## config.mk

```make
export PLATFORM = ihp-sg13g2
export DESIGN_NAME = serial_bit_feeder
export DESIGN_NICKNAME = d
export VERILOG_FILES = /design/src/rtl/ser_pkg.sv /design/src/rtl/ser_parity.sv /design/src/rtl/serial_bit_feeder.sv
export SDC_FILE = /design/constraint.sdc
export NUM_CORES = 1
export LEC_CHECK = 0
export ABC_CLOCK_PERIOD_IN_PS = 1250
export BUFFER_PORTS_ARGS = -buffer_cell sg13g2_buf_4
export CAP_MARGIN = 5
export CORE_AREA = 18 18 81 84
export CTS_CLUSTER_DIAMETER = 60
export DETAILED_ROUTE_END_ITERATION = 10
export DIE_AREA = 0 0 99 102
export SYNTH_ARGS = -nofsm -noshare
export SYNTH_HDL_FRONTEND = slang
export SYNTH_SLANG_ARGS = --single-unit
```

## constraint.sdc

```tcl
create_clock -name clk -period 1.25 [get_ports clk]
set_clock_uncertainty 0.05 [all_clocks]
set_input_delay 0.0625 -clock clk [delete_from_list [all_inputs] [get_ports clk]]
set_output_delay 0.0625 -clock clk [all_outputs]
set_load 0.005 [all_outputs]
```

## src/rtl/ser_pkg.sv

```systemverilog
// rtl/ser_pkg.sv - shared types and constants for the serial bit feeder
//
// Purpose : holds the feeder state encoding and the default payload width.
// Contents: ser_state_t   - IDLE / SHIFT / PARITY state enum
//           SER_DEFAULT_WIDTH - default number of payload bits per word
package ser_pkg;

  localparam int SER_DEFAULT_WIDTH = 8;

  // PARITY is only ever entered when SER_PARITY_EN is defined.
  typedef enum logic [1:0] {
    IDLE   = 2'd0,
    SHIFT  = 2'd1,
    PARITY = 2'd2
  } ser_state_t;

endpackage

```

## src/rtl/ser_parity.sv

```systemverilog
// rtl/ser_parity.sv - even-parity generator for one payload word
//
// Purpose : combinational XOR reduction of a payload word. Only compiled
//           when SER_PARITY_EN is defined, so the default build carries no
//           parity logic at all.
// Ports   : data   [WIDTH-1:0] in  - payload word
//           parity             out - XOR of all payload bits
`ifdef SER_PARITY_EN
module ser_parity #(
  parameter int WIDTH = 8
) (
  input  logic [WIDTH-1:0] data,
  output logic             parity
);

  assign parity = ^data;

endmodule
`endif

```

## src/rtl/serial_bit_feeder.sv

```systemverilog
// rtl/serial_bit_feeder.sv - parallel word to registered serial bit stream
//
// Purpose : accepts WIDTH-bit words on a valid/ready handshake and emits them
//           one bit per clock on x/x_valid, MSB or LSB first. Back-to-back
//           words produce a gapless stream.
// Macro   : SER_PARITY_EN - when defined, each word is followed by one even
//           parity bit in state PARITY.
// Ports   : clk                     in  - single clock, rising edge
//           rst                     in  - synchronous active-high reset
//           in_data  [WIDTH-1:0]    in  - parallel word
//           in_valid                in  - in_data is valid
//           in_ready                out - word accepted this cycle if valid
//           x                       out - registered serial bit (0 when idle)
//           x_valid                 out - registered, x carries a real bit
//           busy                    out - state is not IDLE
module serial_bit_feeder
  import ser_pkg::*;
#(
  parameter int WIDTH     = SER_DEFAULT_WIDTH,
  parameter bit MSB_FIRST = 1'b1
) (
  input  logic             clk,
  input  logic             rst,
  input  logic [WIDTH-1:0] in_data,
  input  logic             in_valid,
  output logic             in_ready,
  output logic             x,
  output logic             x_valid,
  output logic             busy
);

  localparam int CW = (WIDTH > 1) ? $clog2(WIDTH) : 1;
  localparam logic [CW-1:0] LAST_CNT = CW'(WIDTH - 1);

  ser_state_t       state_q, state_d;
  logic [CW-1:0]    cnt_q, cnt_d;
  logic [WIDTH-1:0] shreg_q, shreg_d;
  logic             x_q, x_d;
  logic             xv_q, xv_d;
  logic             last_bit;

  // Bit that leaves the word first in the configured order.
  function automatic logic first_bit(input logic [WIDTH-1:0] d);
    return MSB_FIRST ? d[WIDTH-1] : d[0];
  endfunction

  // Word with its first bit consumed, so first_bit() yields the next one.
  function automatic logic [WIDTH-1:0] drop_bit(input logic [WIDTH-1:0] d);
    return MSB_FIRST ? {d[WIDTH-2:0], 1'b0} : {1'b0, d[WIDTH-1:1]};
  endfunction

`ifdef SER_PARITY_EN
  logic parity_q, parity_d;
  logic word_parity;

  ser_parity #(.WIDTH(WIDTH)) u_parity (
    .data   (in_data),
    .parity (word_parity)
  );
`endif

  assign last_bit = (cnt_q == LAST_CNT);
  assign x        = x_q;
  assign x_valid  = xv_q;
  assign busy     = (state_q != IDLE);

  always_ff @(posedge clk) begin
    if (rst) begin
      state_q  <= IDLE;
      cnt_q    <= '0;
      shreg_q  <= '0;
      x_q      <= 1'b0;
      xv_q     <= 1'b0;
`ifdef SER_PARITY_EN
      parity_q <= 1'b0;
`endif
    end else begin
      state_q  <= state_d;
      cnt_q    <= cnt_d;
      shreg_q  <= shreg_d;
      x_q      <= x_d;
      xv_q     <= xv_d;
`ifdef SER_PARITY_EN
      parity_q <= parity_d;
`endif
    end
  end

  // x/x_valid are registered: the next-cycle bit is chosen here, so loading a
  // word presents its first bit directly and the shift register keeps only
  // the remaining bits.
  always_comb begin
    state_d  = state_q;
    cnt_d    = cnt_q;
    shreg_d  = shreg_q;
    x_d      = 1'b0;
    xv_d     = 1'b0;
    in_ready = 1'b0;
`ifdef SER_PARITY_EN
    parity_d = parity_q;
`endif

    case (state_q)
      IDLE: begin
        in_ready = 1'b1;
        cnt_d    = '0;
        if (in_valid) begin
          state_d = SHIFT;
          x_d     = first_bit(in_data);
          xv_d    = 1'b1;
          shreg_d = drop_bit(in_data);
`ifdef SER_PARITY_EN
          parity_d = word_parity;
`endif
        end
      end

      SHIFT: begin
        if (!last_bit) begin
          x_d     = first_bit(shreg_q);
          xv_d    = 1'b1;
          shreg_d = drop_bit(shreg_q);
          cnt_d   = cnt_q + CW'(1);
        end else begin
`ifdef SER_PARITY_EN
          state_d = PARITY;
          x_d     = parity_q;
          xv_d    = 1'b1;
          cnt_d   = '0;
`else
          // Last bit on the wire: a new word may be taken now so its first
          // bit follows with no gap.
          in_ready = 1'b1;
          cnt_d    = '0;
          if (in_valid) begin
            x_d     = first_bit(in_data);
            xv_d    = 1'b1;
            shreg_d = drop_bit(in_data);
          end else begin
            state_d = IDLE;
          end
`endif
        end
      end

`ifdef SER_PARITY_EN
      PARITY: begin
        in_ready = 1'b1;
        cnt_d    = '0;
        if (in_valid) begin
          state_d  = SHIFT;
          x_d      = first_bit(in_data);
          xv_d     = 1'b1;
          shreg_d  = drop_bit(in_data);
          parity_d = word_parity;
        end else begin
          state_d = IDLE;
        end
      end
`endif

      default: begin
        state_d = IDLE;
        cnt_d   = '0;
      end
    endcase

    if (rst) begin
      in_ready = 1'b0;
    end
  end

endmodule

```

==> results_dict.tcl, run 1 <==
set metrics [dict create \
    clk_latency_ns 0.17 \
    synthesis.area_um2 1241 \
    outcome "finished clean" \
    power_density_nw_per_um2 532.2 \
    dp.cells 96 \
    grt_pass1_vias 533 \
    synth_ff_type "dfrbpq_1" \
    synth_top_area_share_pct 55.26 \
    hold_viol 0 \
    taps 0 \
    cp_data_required_time_ns 1.14 \
    drtAntennaViolNets 0 \
    hpwl_um 1613 \
    metal2_length_um 1188 \
    max-cap-violations 0 \
    syn_inst 67 \
    drc 0 \
    vias_per_cell 5.089 \
    synth_warnings 1 \
    drive_gt1_share_pct 18.81 \
    fin_crit_sh_pct 78.34 \
    wl_um 1951 \
    io_pins 15 \
    start_util_pct 30.95 \
    cts_max_path_buffers 2 \
    reg2reg_slack_ns 0.33 \
    wl_metal4_um 18 \
    utilization_pct 39.82 \
    syn_avg_cell_area_um2 18.52 \
    drt_iter0_markers 33 \
    cts_tree "built" \
    fin_cells 101 \
    seqCellArea_um2 685.8 \
    setup_tns_ns 0 \
    grt_overflow 0 \
    area_growth_pct 28.65 \
    hp-class "in2reg" \
    port_buffers 14 \
    dr.pass1.iters 4 \
    fin_nets 114 \
    die_w_um 99 \
    cp_data_arrival_time_ns 0.87 \
    yosysTopAreaCell "dfrbpq_1" \
    multiInputGateArea_um2 482.6 \
    ys_seq_area_share_pct 55.26 \
    drv_slew 0 \
    crit_path_max_fanout 7 \
    whs_ns 0.01784 \
    cts_buffers 3 \
    irDropWorstVdd_v 0.005425 \
    vias 514 \
    tightestPinTransition_ns 0.1447 \
    grt_antenna_before_repair 0 \
    cp-start-kind "flip-flop" \
    rows 17 \
    critPathKind "reg2out" \
    synth_area_leaders "dfrbpq_1, mux2_1, nand4_1" \
    min_period_ns 0.9792 \
    holdBufCountCts 2 \
    fmax_ghz 1.021 \
    die-area_um2 10100 \
    clkSlewWorstSetupHoldPaths_ns 0.07 \
    cts.root.buffer_cell "buf_2" \
    clock_sinks 14 \
    final.fill_count 260 \
    ys_ff_latch 14 \
    grt_start_max_net_pins 9 \
    cts_setup_buffers 0 \
    place_ws_ns 0.3513 \
    metal3WireLength_um 745 \
    post_drt_wl_per_cell_um 19.32 \
    core_area_um2 4010 \
    finalSetupViolations 0 \
    place_congestion 0.4714 \
    worstSetupEndpointType "primary output" \
    n_antenna_cell 0 \
    synthDistinctLibCells 18 \
    grt_pass1_wl_um 3312 \
    gr-usage-all-layers_pct 3.066 \
    htreeDepth 1 \
    rsz0062_at_grt "no" \
    relSlewSlack_pct 94.23 \
    drv_fanout 0 \
    cts_resized 0 \
    final.setup.worst_slack_ns 0.2708 \
    power.leakage_nw 157.5 \
    die_h_um 102 \
]
critical path, stage by stage (launching register included):
cell      delay, ns
dfrbpq_1       0.23
nand3_1        0.11
and2_1         0.17
nor2_1         0.08
buf_4          0.10
registers in the layout, indices dropped and copies added (netlist names):
| register | flops |
|---|---|
| shreg_q | 8 |
| cnt_q | 3 |
| state_q | 1 |
| x | 1 |
| x_valid | 1 |
Yosys cell counts, types with 2 or more instances:
cell and count:
o21ai_1 8, dfrbpq_1 14, nor2_1 6, buf_4 2, mux2_1 7, buf_1 2, nand4_1 8, nand2_1 9
nand3_1 2
layout make-up:
type                            instances  share of cell area, %
Clock buffer                            3                  1.705
Tie cell                               14                  6.364
Multi-Input combinational cell         45                  30.23
Timing Repair Buffer                   23                  17.95
Inverter                                2                 0.7955
Sequential cell                        14                  42.95
per-layer routing:
metal / share of wire [%] / global-route usage [%]
Metal2: 61 / 8.792
Metal3: 38 / 3.976
Metal5: 0 / 0
Metal4: 0.92 / 0
stage by stage:
| stage | instance area [um^2] | power, mW |
|---|---|---|
| after floorplan | 1335 | 0.6874 |
| after global placement | 1537 | 0.7229 |
| after detailed placement | 1537 | 0.7243 |
| after CTS | 1597 | 0.8554 |
| after global routing | 1597 | 0.8810 |
| final | 1597 | 0.8497 |
final timing paths:
| kind | startpoint | to | cells after the start |
|---|---|---|---|
| hold / removal | in_data[7] | x | 3 |
| hold reg to reg | shreg_q[0] | shreg_q[0] | 2 |
| setup / recovery | cnt_q[0] | in_ready | 4 |
| setup reg to reg | cnt_q[0] | shreg_q[6] | 4 |
layout by cell type, fill, tap and decap left out:
master,n
dfrbpq_1,14
tiehi,14
buf_4,14
nand2_1,9
nand4_1,8
o21ai_1,8
mux2_1,7
buf_1,7
nor2_1,6
buf_2,3
nand3_1,2
dlygate4sd3_1,2
and2_1,1
inv_2,1
inv_1,1
nor4_2,1
xor2_1,1
xnor2_1,1
a21oi_1,1
report_power, final:
group / switching (mW) / total [mW] / internal [mW]
Clock: 0.0862 / 0.135 / 0.0484
Sequential: 0.00913 / 0.633 / 0.624
Combinational: 0.0351 / 0.0819 / 0.0468
logic make-up (layout without fill, tap and decap cells):
logic type | Yosys count | count (layout) | share of synthesized area, %
AO/OA/AOI/OAI | 9 | 9 | 6.579
XOR/XNOR | 2 | 2 | 2.339
buffers and inverters | 7 | 28 | 5.263
flip-flops | 14 | 14 | 55.26
multiplexers | 7 | 7 | 10.23
other | 1 | 14 | 0.5848
AND/OR/NAND/NOR | 27 | 27 | 19.74
Power figures use the tool's default switching activity.
==> inputs of run 2 (changes only) <==
Settings changed: ABC_CLOCK_PERIOD_IN_PS 1250 to 900.
Clock period 1.25 ns to 0.9 ns, I/O delays scaled along.
==> results_dict.tcl, run 2 (synthesis gave the netlist of run 1 again) <==
set metrics [dict create \
    outcome "finished clean" \
    fin_nets 118 \
    path_cells "nand3_1 > and2_2 > buf_1 > o21ai_1" \
    drt_iter0_markers 24 \
    clkSlewWorstSetupHoldPaths_ns 0.07 \
    drc 0 \
    post_dp_cell_area_um2 1548 \
    drive_gt1_share_pct 24.76 \
    fin_crit_sh_pct 92.24 \
    place_congestion 0.4719 \
    cp_data_arrival_time_ns 0.83 \
    crit_path_max_fanout 5 \
    cp_data_required_time_ns 0.90 \
    min_period_ns 0.8301 \
    crit_buf_inv 1 \
    cts.root.buffer_cell "buf_2" \
    clk_latency_ns 0.17 \
    hpwl_um 1609 \
    area_growth_pct 32.60 \
    io_pins 15 \
    dr.pass1.iters 4 \
    grt_pass1_vias 562 \
    finalSetupViolations 0 \
    port_buffers 14 \
    core_area_um2 4010 \
    cts_tree "built" \
    slowest_stage "dfrbpq_2" \
    post_drt_wl_per_cell_um 19.74 \
    power.leakage_nw 154.7 \
    critPathTopFamily "simple AND/OR/NAND/NOR gates" \
    clock_sinks 14 \
    gr-usage-all-layers_pct 3.098 \
    hp-class "in2reg" \
    critPathKind "reg2reg" \
    tightestPinTransition_ns 0.1406 \
    hold_viol 0 \
    top_register "shreg_q" \
    design_power_total_mw 1.180 \
    wl_um 2073 \
    start_util_pct 30.95 \
    die-area_um2 10100 \
    cpPeakStageDelay_ns 0.21 \
    irDropWorstVdd_v 0.005477 \
    cts_max_path_buffers 2 \
    drtAntennaViolNets 0 \
    grt_antenna_before_repair 0 \
    vias_per_cell 5.210 \
    rr_startpoint "cnt_q[1]" \
    cts_buffers 3 \
    rows 17 \
    crit_start "cnt_q[1]" \
    cp-start-kind "flip-flop" \
    htreeDepth 1 \
    n_antenna_cell 0 \
    whs_ns 0.006588 \
    relSlewSlack_pct 94.39 \
    worstSetupEndpointType "flip-flop" \
    drv_fanout 0 \
    die_w_um 99 \
    top_regs "shreg_q x8, cnt_q x3" \
    max-cap-violations 0 \
    final_area_um2 1646 \
    rsz0062_at_grt "yes" \
    power_density_nw_per_um2 717.0 \
    vias 547 \
    drv_slew 0 \
    most-common-layout-cells "tiehi, buf_4, dfrbpq_1, buf_1, nand2_1" \
    hold_path_startpoint "in_data[7]" \
    taps 0 \
    fmax_ghz 1.205 \
    die_h_um 102 \
    grt_overflow 0 \
    largest_register_ffs 8 \
    grt_pass1_wl_um 3420 \
    grt_start_max_net_pins 9 \
]
-- run 2: changes by cell type in the layout (fill, tap and decap cells not counted), sizes merged --
| cell | previous run | this run |
|---|---|---|
| buf | 24 | 29 |
| dlygate4sd3 | 2 | 1 |
-- run 2: path summary, 6_finish.rpt --
check / cells past startpoint / end / slack, ns
worst min register to register: 2 / shreg_q[0] / 0.25
worst max register to register: 4 / shreg_q[3] / 0.07
worst max-delay path: 4 / shreg_q[3] / 0.07
worst min-delay path: 3 / x / 0.007
-- run 2: layer usage --
layer | vias up | track usage (%) | routed length, um
Metal4 | 0 | 0 | 30
Metal5 | - | 0 | 0
Metal3 | 11 | 4.199 | 791
Metal2 | 228 | 8.651 | 1250
Metal1 | 308 | - | -
-- run 2: layout make-up --
class                           instances  area [um^2]
Fill cell                             254         2364
Sequential cell                        14        691.3
Multi-Input combinational cell         45        488.1
Timing Repair Buffer                   27        324.8
Tie cell                               14        101.6
Clock buffer                            3        27.22
Inverter                                2        12.70
-- run 2: report_power, final --
group	total [mW]	switching, mW	internal, mW
logic	0.117	0.0511	0.0656
registers	0.880	0.0115	0.868
clock network	0.183	0.116	0.0672
-- run 2: repair_timing --
| action | 4_1_cts | 5_1_grt |
|---|---|---|
| setup endpoints to repair | 1 | 3 |
| pin swaps | 0 | 1 |
| hold buffers | 1 | 0 |
| resized for setup | 4 | 1 |
| setup buffers | 4 | 1 |
| hold endpoints to repair | 3 | 0 |
-- run 2: worst register-to-register path: stages, from the launching register on --
cell and delay (ns):
dfrbpq_2 0.21, nand3_1 0.09, and2_2 0.13, buf_1 0.12
o21ai_1 0.11
-- run 2: stage by stage --
stage               utilization (%)  instances  setup slack (ns)   TNS [ns]
floorplan                         -         80            0.1057          0
global placement              38.60         97           0.09520          0
detailed placement            38.60         97           0.06552          0
CTS                           40.36        104           0.03974          0
global route                  41.04        105         -0.005903  -0.006112
finish                        41.04        105           0.06988          0
==> inputs of run 3 (changes only) <==
Settings changed: CORE_AREA 18 18 81 84 to 24 24 87 90, CTS_CLUSTER_DIAMETER 60 to not set, DIE_AREA 0 0 99 102 to 0 0 111 114.
==> results_dict.tcl, run 3 (synthesis gave the netlist of run 1 again) <==
set metrics [dict create \
    cts_tree "built" \
    n_antenna_cell 0 \
    cp_data_arrival_time_ns 0.82 \
    irDropWorstVdd_v 0.002673 \
    relSlewSlack_pct 94.81 \
    dr.pass1.iters 4 \
    port_buffers 14 \
    most-common-layout-cells "tiehi, buf_4, dfrbpq_1, nand2_1" \
    gr-usage-all-layers_pct 2.712 \
    place_congestion 0.4922 \
    core_area_um2 3803 \
    power.leakage_nw 139.9 \
    fin_nets 120 \
    die-area_um2 12650 \
    wl_um 2376 \
    place_ws_ns 0.04923 \
    path_cells "nand3_1 > and2_2 > buf_8 > nor2_2 > buf_4" \
    hp-class "in2reg" \
    vias_per_cell 5.561 \
    drv_slew 0 \
    finalSetupViolations 1 \
    rsz0062_at_grt "yes" \
    clock_sinks 14 \
    max-cap-violations 0 \
    critPathKind "reg2out" \
    grt_antenna_before_repair 0 \
    clk_latency_ns 0.17 \
    top_register "shreg_q" \
    drc 0 \
    cts_max_path_buffers 2 \
    hpwl_um 1795 \
    slowest_stage "dfrbpq_2" \
    min_period_ns 0.9170 \
    drv_fanout 0 \
    drtAntennaViolNets 0 \
    top_regs "shreg_q x8, cnt_q x3" \
    fin_crit_sh_pct 101.9 \
    drt_iter0_markers 55 \
    crit_buf_inv 2 \
    clkSlewWorstSetupHoldPaths_ns 0.08 \
    violations "setup timing" \
    post_dp_cell_area_um2 1548 \
    cp_data_required_time_ns 0.81 \
    vias 595 \
    final_area_um2 1711 \
    largest_register_ffs 8 \
    start_util_pct 32.63 \
    cp.depth 5 \
    crit_path_max_fanout 4 \
    power_density_nw_per_um2 702.4 \
    grt_pass1_vias 616 \
    tightestPinTransition_ns 0.1303 \
    top_layer "Metal4" \
    r2r_cells 6 \
    wl_metal4_um 52 \
    outcome "finished with violations" \
    io_pins 15 \
    design_power_total_mw 1.202 \
    reg2reg_slack_ns 0.03 \
    grt_start_max_net_pins 9 \
    htreeDepth 1 \
    drive_gt1_share_pct 26.17 \
    final.setup.worst_slack_ns -0.01700 \
    rr_startpoint "cnt_q[1]" \
    post_drt_wl_per_cell_um 22.21 \
    r2r-end "shreg_q[6]" \
    fmax_ghz 1.091 \
    hold_viol 0 \
    endpoint "in_ready" \
    grt_overflow 0 \
    cpPeakStageDelay_ns 0.21 \
    final.fill_count 234 \
    metal3WireLength_um 1026 \
    whs_ns 0.02997 \
    taps 0 \
    cp-start-kind "flip-flop" \
    rows 16 \
    die_h_um 114 \
    die_w_um 111 \
    crit_start "cnt_q[1]" \
    critPathTopFamily "simple AND/OR/NAND/NOR gates" \
    grt_pass1_wl_um 3693 \
    cts.root.buffer_cell "buf_2" \
    metal2_length_um 1298 \
    cts_buffers 3 \
    area_growth_pct 37.87 \
    worstSetupEndpointType "primary output" \
]
run 3: worst min path at each step:
stage                     slack (ns)      from  cells past startpoint          to
after floorplan                 0.05       rst                      1  state_q[0]
after global placement          0.15       rst                      2  state_q[0]
after detailed placement        0.15       rst                      2     x_valid
after CTS                       0.03  in_valid                      3           x
after global routing            0.03  in_valid                      3           x
final                           0.03  in_valid                      3           x
run 3: worst min-delay path, delay by kind of cell:
family	cells	cell delay, ns
AOI/OAI and AO/OA	1	0.05
buffers and inverters	1	0.09
and+or+nand+nor	1	0.05
run 3: metrics by stage:
stage	setup TNS, ns	instances	util, %
after global placement	0	97	40.70
final	-0.01700	107	44.99
after floorplan	0	80	-
after CTS	-0.03145	105	43.80
after global routing	-0.2858	107	44.99
after detailed placement	0	97	40.70
run 3: repair_timing:
item | CTS | global route
resized for setup | 7 | 4
pin swaps | 1 | 3
hold endpoints to repair | 4 | 0
endpoints found under the setup margin | 2 | 7
setup buffers | 2 | 2
hold buffers | 3 | 0
run 3: final cells by class:
class	count	area, um^2	area share (%)
multi-input cells	45	488.1	28.53
flip-flops and latches	14	691.3	40.40
clock buffers	3	27.22	1.591
repair buffers	29	390.1	22.80
tie cells	14	101.6	5.938
inverters	2	12.70	0.7423
run 3: layer usage:
metal   global-route usage [%]  vias up
Metal5                       0        -
Metal4                       0        0
Metal3                   4.291       18
Metal2                   6.903      266
Metal1                       -      311
run 3: power breakdown:
part | internal [mW] | switching (mW)
Clock | 0.0674 | 0.125
Sequential | 0.867 | 0.0114
Combinational | 0.0753 | 0.0553
